## config.mk

```make
export PLATFORM = ihp-sg13g2
export DESIGN_NAME = vga_scanout_flat
export DESIGN_NICKNAME = d
export VERILOG_FILES = /design/src/rtl/vga_scanout_if.sv /design/src/rtl/vga_scanout.sv /design/src/flat_wrapper.sv
export SDC_FILE = /design/constraint.sdc
export NUM_CORES = 1
export LEC_CHECK = 0
export ABC_CLOCK_PERIOD_IN_PS = 1400
export BUFFER_PORTS_ARGS = -buffer_cell sg13g2_buf_4
export CAP_MARGIN = 5
export CORE_ASPECT_RATIO = 0.7
export CORE_MARGIN = 25
export CORE_UTILIZATION = 30
export CTS_CLUSTER_DIAMETER = 200
export DETAILED_ROUTE_END_ITERATION = 10
export MAX_ROUTING_LAYER = Metal4
export PLACE_DENSITY_LB_ADDON = 0.2
export SLEW_MARGIN = 15
export SYNTH_ARGS = -nofsm -noshare
export SYNTH_HDL_FRONTEND = slang
export SYNTH_SLANG_ARGS = --single-unit
```

## constraint.sdc

```tcl
create_clock -name clk_25 -period 1.4 [get_ports clk_25]
set_input_delay 0.07 -clock clk_25 [delete_from_list [all_inputs] [get_ports clk_25]]
set_output_delay 0.07 -clock clk_25 [all_outputs]
set_load 0.005 [all_outputs]
```

## src/rtl/vga_scanout_if.sv

```systemverilog
// Framebuffer synchronous read port: address/enable out, 1-bit pixel back one cycle later.
interface vga_scanout_if #(
  parameter int ADDR_WIDTH = 15
);
  logic [ADDR_WIDTH-1:0] read_addr;
  logic                  read_en;
  logic                  read_data;

  modport master (output read_addr, output read_en, input read_data);
  modport slave  (input read_addr, input read_en, output read_data);
endinterface

```

## src/rtl/vga_scanout.sv

```systemverilog
// 640x480@60 VGA scanout of a 160x120 1-bpp framebuffer, each stored pixel shown as a 4x4 block.
// Counters -> address -> RAM -> colour; sync/de ride a 3-deep delay line to stay aligned.
module vga_scanout #(
  parameter int          ADDR_WIDTH = 15,
  parameter logic [11:0] FG_COLOR   = 12'hFFF,
  parameter logic [11:0] BG_COLOR   = 12'h000,
  parameter int          H_ACTIVE   = 640,
  parameter int          H_FRONT    = 16,
  parameter int          H_SYNC     = 96,
  parameter int          H_BACK     = 48,
  parameter int          V_ACTIVE   = 480,
  parameter int          V_FRONT    = 10,
  parameter int          V_SYNC     = 2,
  parameter int          V_BACK     = 33
) (
  input  logic          clk_25,
  input  logic          reset,
  vga_scanout_if.master fb,
  output logic          hsync,
  output logic          vsync,
  output logic          de,
  output logic [11:0]   rgb,
  output logic          frame_start
);

  localparam int H_TOTAL = H_ACTIVE + H_FRONT + H_SYNC + H_BACK;
  localparam int V_TOTAL = V_ACTIVE + V_FRONT + V_SYNC + V_BACK;

  localparam logic [9:0] H_LAST   = 10'(H_TOTAL - 1);
  localparam logic [9:0] V_LAST   = 10'(V_TOTAL - 1);
  localparam logic [9:0] H_VIS    = 10'(H_ACTIVE);
  localparam logic [9:0] V_VIS    = 10'(V_ACTIVE);
  localparam logic [9:0] HS_START = 10'(H_ACTIVE + H_FRONT);
  localparam logic [9:0] HS_END   = 10'(H_ACTIVE + H_FRONT + H_SYNC);
  localparam logic [9:0] VS_START = 10'(V_ACTIVE + V_FRONT);
  localparam logic [9:0] VS_END   = 10'(V_ACTIVE + V_FRONT + V_SYNC);

  logic [9:0]            h_cnt;
  logic [9:0]            v_cnt;
  logic                  visible;
  logic                  hs_raw;
  logic                  vs_raw;
  logic [7:0]            x_blk;
  logic [7:0]            y_blk;
  logic [ADDR_WIDTH-1:0] pix_addr;
  logic [2:0]            hs_pipe;
  logic [2:0]            vs_pipe;
  logic [2:0]            de_pipe;

  // S0: raster position
  always_ff @(posedge clk_25) begin
    if (reset) begin
      h_cnt <= '0;
      v_cnt <= '0;
    end else if (h_cnt == H_LAST) begin
      h_cnt <= '0;
      v_cnt <= (v_cnt == V_LAST) ? '0 : v_cnt + 10'd1;
    end else begin
      h_cnt <= h_cnt + 10'd1;
    end
  end

  // y*160 + x as two shifts and adds; row stride is fixed by the framebuffer layout
  always_comb begin
    visible  = (h_cnt < H_VIS) && (v_cnt < V_VIS);
    hs_raw   = !((h_cnt >= HS_START) && (h_cnt < HS_END));
    vs_raw   = !((v_cnt >= VS_START) && (v_cnt < VS_END));
    x_blk    = h_cnt[9:2];
    y_blk    = v_cnt[9:2];
    pix_addr = (ADDR_WIDTH'(y_blk) << 7) + (ADDR_WIDTH'(y_blk) << 5) + ADDR_WIDTH'(x_blk);
  end

  // S1: framebuffer request
  always_ff @(posedge clk_25) begin
    if (reset) begin
      fb.read_addr <= '0;
      fb.read_en   <= 1'b0;
    end else begin
      fb.read_addr <= visible ? pix_addr : '0;
      fb.read_en   <= visible;
    end
  end

  always_ff @(posedge clk_25) begin
    if (reset) begin
      hs_pipe <= '1;
      vs_pipe <= '1;
      de_pipe <= '0;
    end else begin
      hs_pipe <= {hs_pipe[1:0], hs_raw};
      vs_pipe <= {vs_pipe[1:0], vs_raw};
      de_pipe <= {de_pipe[1:0], visible};
    end
  end

  // S3: de_pipe[1] is the visible flag that matches the read_data now on the bus
  always_ff @(posedge clk_25) begin
    if (reset) begin
      rgb <= '0;
    end else begin
      rgb <= de_pipe[1] ? (fb.read_data ? FG_COLOR : BG_COLOR) : '0;
    end
  end

  assign hsync = hs_pipe[2];
  assign vsync = vs_pipe[2];
  assign de    = de_pipe[2];

  // Undelayed origin decode; gated by reset so the counters parked at (0,0) during reset do not pulse
  assign frame_start = (h_cnt == '0) && (v_cnt == '0) && !reset;

endmodule

```

## src/flat_wrapper.sv

```systemverilog
// flat-port wrapper written by rule: the top's interface ports become plain ports
module vga_scanout_flat 
#(
  parameter int          ADDR_WIDTH = 15,
  parameter logic [11:0] FG_COLOR   = 12'hFFF,
  parameter logic [11:0] BG_COLOR   = 12'h000,
  parameter int          H_ACTIVE   = 640,
  parameter int          H_FRONT    = 16,
  parameter int          H_SYNC     = 96,
  parameter int          H_BACK     = 48,
  parameter int          V_ACTIVE   = 480,
  parameter int          V_FRONT    = 10,
  parameter int          V_SYNC     = 2,
  parameter int          V_BACK     = 33
)
  (clk_25, reset, hsync, vsync, de, rgb, frame_start, fb_read_addr, fb_read_en, fb_read_data);
  vga_scanout_if #(.ADDR_WIDTH(ADDR_WIDTH)) fb_i ();
  input  logic clk_25;
  input  logic reset;
  output logic hsync;
  output logic vsync;
  output logic de;
  output logic [11:0] rgb;
  output logic frame_start;
  output wire logic [$bits(fb_i.read_addr)-1:0] fb_read_addr;
  output wire logic [$bits(fb_i.read_en)-1:0] fb_read_en;
  input wire logic [$bits(fb_i.read_data)-1:0] fb_read_data;
  assign fb_read_addr = fb_i.read_addr;
  assign fb_read_en = fb_i.read_en;
  assign fb_i.read_data = fb_read_data;
  vga_scanout #(.ADDR_WIDTH(ADDR_WIDTH), .FG_COLOR(FG_COLOR), .BG_COLOR(BG_COLOR), .H_ACTIVE(H_ACTIVE), .H_FRONT(H_FRONT), .H_SYNC(H_SYNC), .H_BACK(H_BACK), .V_ACTIVE(V_ACTIVE), .V_FRONT(V_FRONT), .V_SYNC(V_SYNC), .V_BACK(V_BACK)) u_core (.clk_25(clk_25), .reset(reset), .fb(fb_i), .hsync(hsync), .vsync(vsync), .de(de), .rgb(rgb), .frame_start(frame_start));
endmodule
```

==> metrics.yaml <==
status: "finished with violations"
violations: "negative setup slack"
antenna_found_initial: 0
gp_congestion: 0.6747
ys_seq_area_share_pct: 49.84
finalHoldViolations: 0
syn_area_sq_um: 4424
cts_tree: "done"
avgViaCountPerCell: 4.852
slew_headroom_pct: 91.73
post_route_cells_drive_above_1_share_pct: 17.84
crit_path_end_kind: "flop"
min-delay-start: "fb_read_data"
via_count: 1931
overflow: 0
clockRootBuffer: "buf_8"
synth.distinct_cells: 31
drtIter0Drc: 73
hold_class: "primary input to flop"
ir_drop_v: 0.004644
io_pins: 35
synth_commonest_cells: "45 x dfrbpq_1, 41 x nor2_1, 23 x xnor2_1"
power.density_nw_per_um2: 461.5
grt.total_usage_pct: 4.981
die_height_um: 151.6
post-route-worst-setup-slack_ns: -0.02142
min_to: "u_core.rgb[10]"
p_switching_uw: 392.5
fmax_mhz: 703.5
pwr-share-comb_pct: 2.8
synth.most_common_cell: "dfrbpq_1"
rsz0062_at_grt: "yes"
initial_core_util_pct: 31.15
min_path_cells: 2
grt_pass1_vias: 2102
htreeDepth: 3
grt_max_degree: 9
fp.coreArea_sq_um: 14200
grt_pass1_wl_mm: 12.33
cp.required_ns: 1.45
dp.cells: 374
dpl-instance-area_sq_um: 5392
min_period_over_period_pct: 101.5
p_seq_share_pct: 65.1
min_period_ns: 1.421
dp_hpwl_mm: 5.964
maxSlewViolCount: 0
p_int_mw: 2.272
synthCells: 267
dr.pass1.iters: 4
postRouteAntennaNets: 0
yosys_register_bits: 45
reg2reg_slack_ns: -0.02
drv_cap: 0
reg2reg_depth: 8
path_class: "flop to flop"
taps: 0
ys.flop_type: "dfrbpq_1"
die-area_sq_um: 29580
clock_latency_ns: 0.17
cts.sinks: 45
worstSetupStartpointType: "flop"
clkPwrFrac_pct: 32.1
diodes: 0
ctsLongestPathBuffers: 2
cellLeakagePower_nw: 550.9
finalSetupViolCount: 5
cts.clk_slew.worst_paths_ns: 0.03
total_power_mw: 2.665
row_count: 26
drv_fanout: 0
yosysTopAreaCell: "dfrbpq_1"
io_buffers: 34
p_sw_share_pct: 14.73
final_cells: 398
synth_top_area_share_pct: 49.84
whs_ns: 0.04668
worst_pin_slew_ns: 0.2073
worstReg2RegEnd: "u_core.v_cnt[8]"
yosys-top-cells-area: "dfrbpq_1 50%, xnor2_1 7.5%, nor2_1 6.7%"
place_ws_ns: -0.06493
drc: 0
synth_area_per_cell_sq_um: 16.57
cts_buffers: 9
stdcell_area_sq_um: 5775
fin_nets: 396
fin_tns_setup_ns: -0.03126
area_growth_pct: 30.56
rr_startpoint: "u_core.h_cnt[0]"
wl_per_cell_um: 18.77
die_w_um: 195.1
wirelength_mm: 7.472
finalClockSkew_ns: 0.004427
worstPathMaxFanout: 5
final_core_util_pct: 40.67
ys_warn_count: 1
worstPathArrival_ns: 1.47
## kinds of logic (layout without fill, tap and decap cells)
kind of cell	after synthesis	in the layout	synth area share, %
buf+inv	33	120	6.932
xor+xnor	36	36	11.81
compound gates	24	24	5.167
flops	45	45	49.84
simple gates	126	126	25.27
mux	2	2	0.8204
other cells	1	45	0.1641
## cells in the final DEF (no fill, tap or decap)
cell,instances
mux2_1,2
a22oi_1,2
nor4_2,4
nand2_2,2
nor3_1,7
and4_1,2
dfrbpq_1,36
or2_1,12
nor3_2,1
nand3b_1,2
inv_1,9
buf_2,6
and4_2,2
nand4_1,6
buf_4,34
nand2_1,14
nor2b_1,3
tiehi,45
xor2_1,13
dfrbpq_2,9
buf_8,10
or3_1,1
nand2b_1,4
a21o_1,2
and2_1,13
o21ai_1,12
xnor2_1,23
nor2_2,1
nand3_1,7
nor4_1,3
nor2_1,40
buf_1,61
and2_2,2
a21oi_1,8
## repair_timing
action | CTS | global route
resized for setup | 13 | 4
hold endpoints to repair | 0 | 0
setup endpoints to repair | 6 | 9
pin swaps | 6 | 12
setup buffers | 5 | 3
cloned | 0 | 0
hold buffers | 0 | 0
## power by group through the flow
stage	sequential, mW	combinational (mW)	clock, mW
after floorplan	1.75	0.0380	0
after global placement	1.75	0.0744	0
after detailed placement	1.75	0.0752	0
after CTS	1.73	0.0754	0.889
after global routing	1.73	0.0864	0.942
final	1.73	0.0751	0.856
## critical path, stage by stage (launching register included)
cell,delay (ns)
dfrbpq_2,0.18
and4_1,0.18
and2_2,0.12
nand4_1,0.18
nor3_2,0.14
and4_2,0.22
nand4_1,0.11
xnor2_1,0.12
nor2_1,0.05
## registers in the layout (all words and copies together), names as in the netlist
register             cells
u_core.fb.read_addr     15
u_core.h_cnt            10
u_core.v_cnt            10
u_core.de_pipe           3
u_core.hs_pipe           3
u_core.vs_pipe           3
u_core.rgb               1
## layout make-up
| class | count | area [sq um] |
|---|---|---|
| inverters | 6 | 32.66 |
| multi-input cells | 188 | 1952 |
| repair buffers | 98 | 985.2 |
| fillers | 903 | 8424 |
| tie cells | 45 | 326.6 |
| clock buffers | 13 | 241.3 |
| clock inverters | 3 | 16.33 |
| flip-flops and latches | 45 | 2221 |
## routing by layer
metal,part of all wire [%],vias to the layer above,global-route usage (%),wire [um]
Metal2,49,803,7.812,3624
Metal4,0.94,0,0,70
Metal1,-,1110,-,-
Metal3,51,18,6.662,3777
Metal5,0,-,-,0
## worst max-delay path by stage
| stage | startpoint | end |
|---|---|---|
| CTS | u_core.v_cnt[4] | u_core.fb.read_addr[13] |
| global placement | u_core.v_cnt[3] | u_core.fb.read_addr[11] |
| global route | u_core.h_cnt[2] | u_core.v_cnt[8] |
| finish | u_core.h_cnt[0] | u_core.v_cnt[8] |
| detailed placement | u_core.v_cnt[4] | u_core.fb.read_addr[13] |
| floorplan | u_core.h_cnt[2] | u_core.v_cnt[8] |
(Power assumes the default switching activity.)
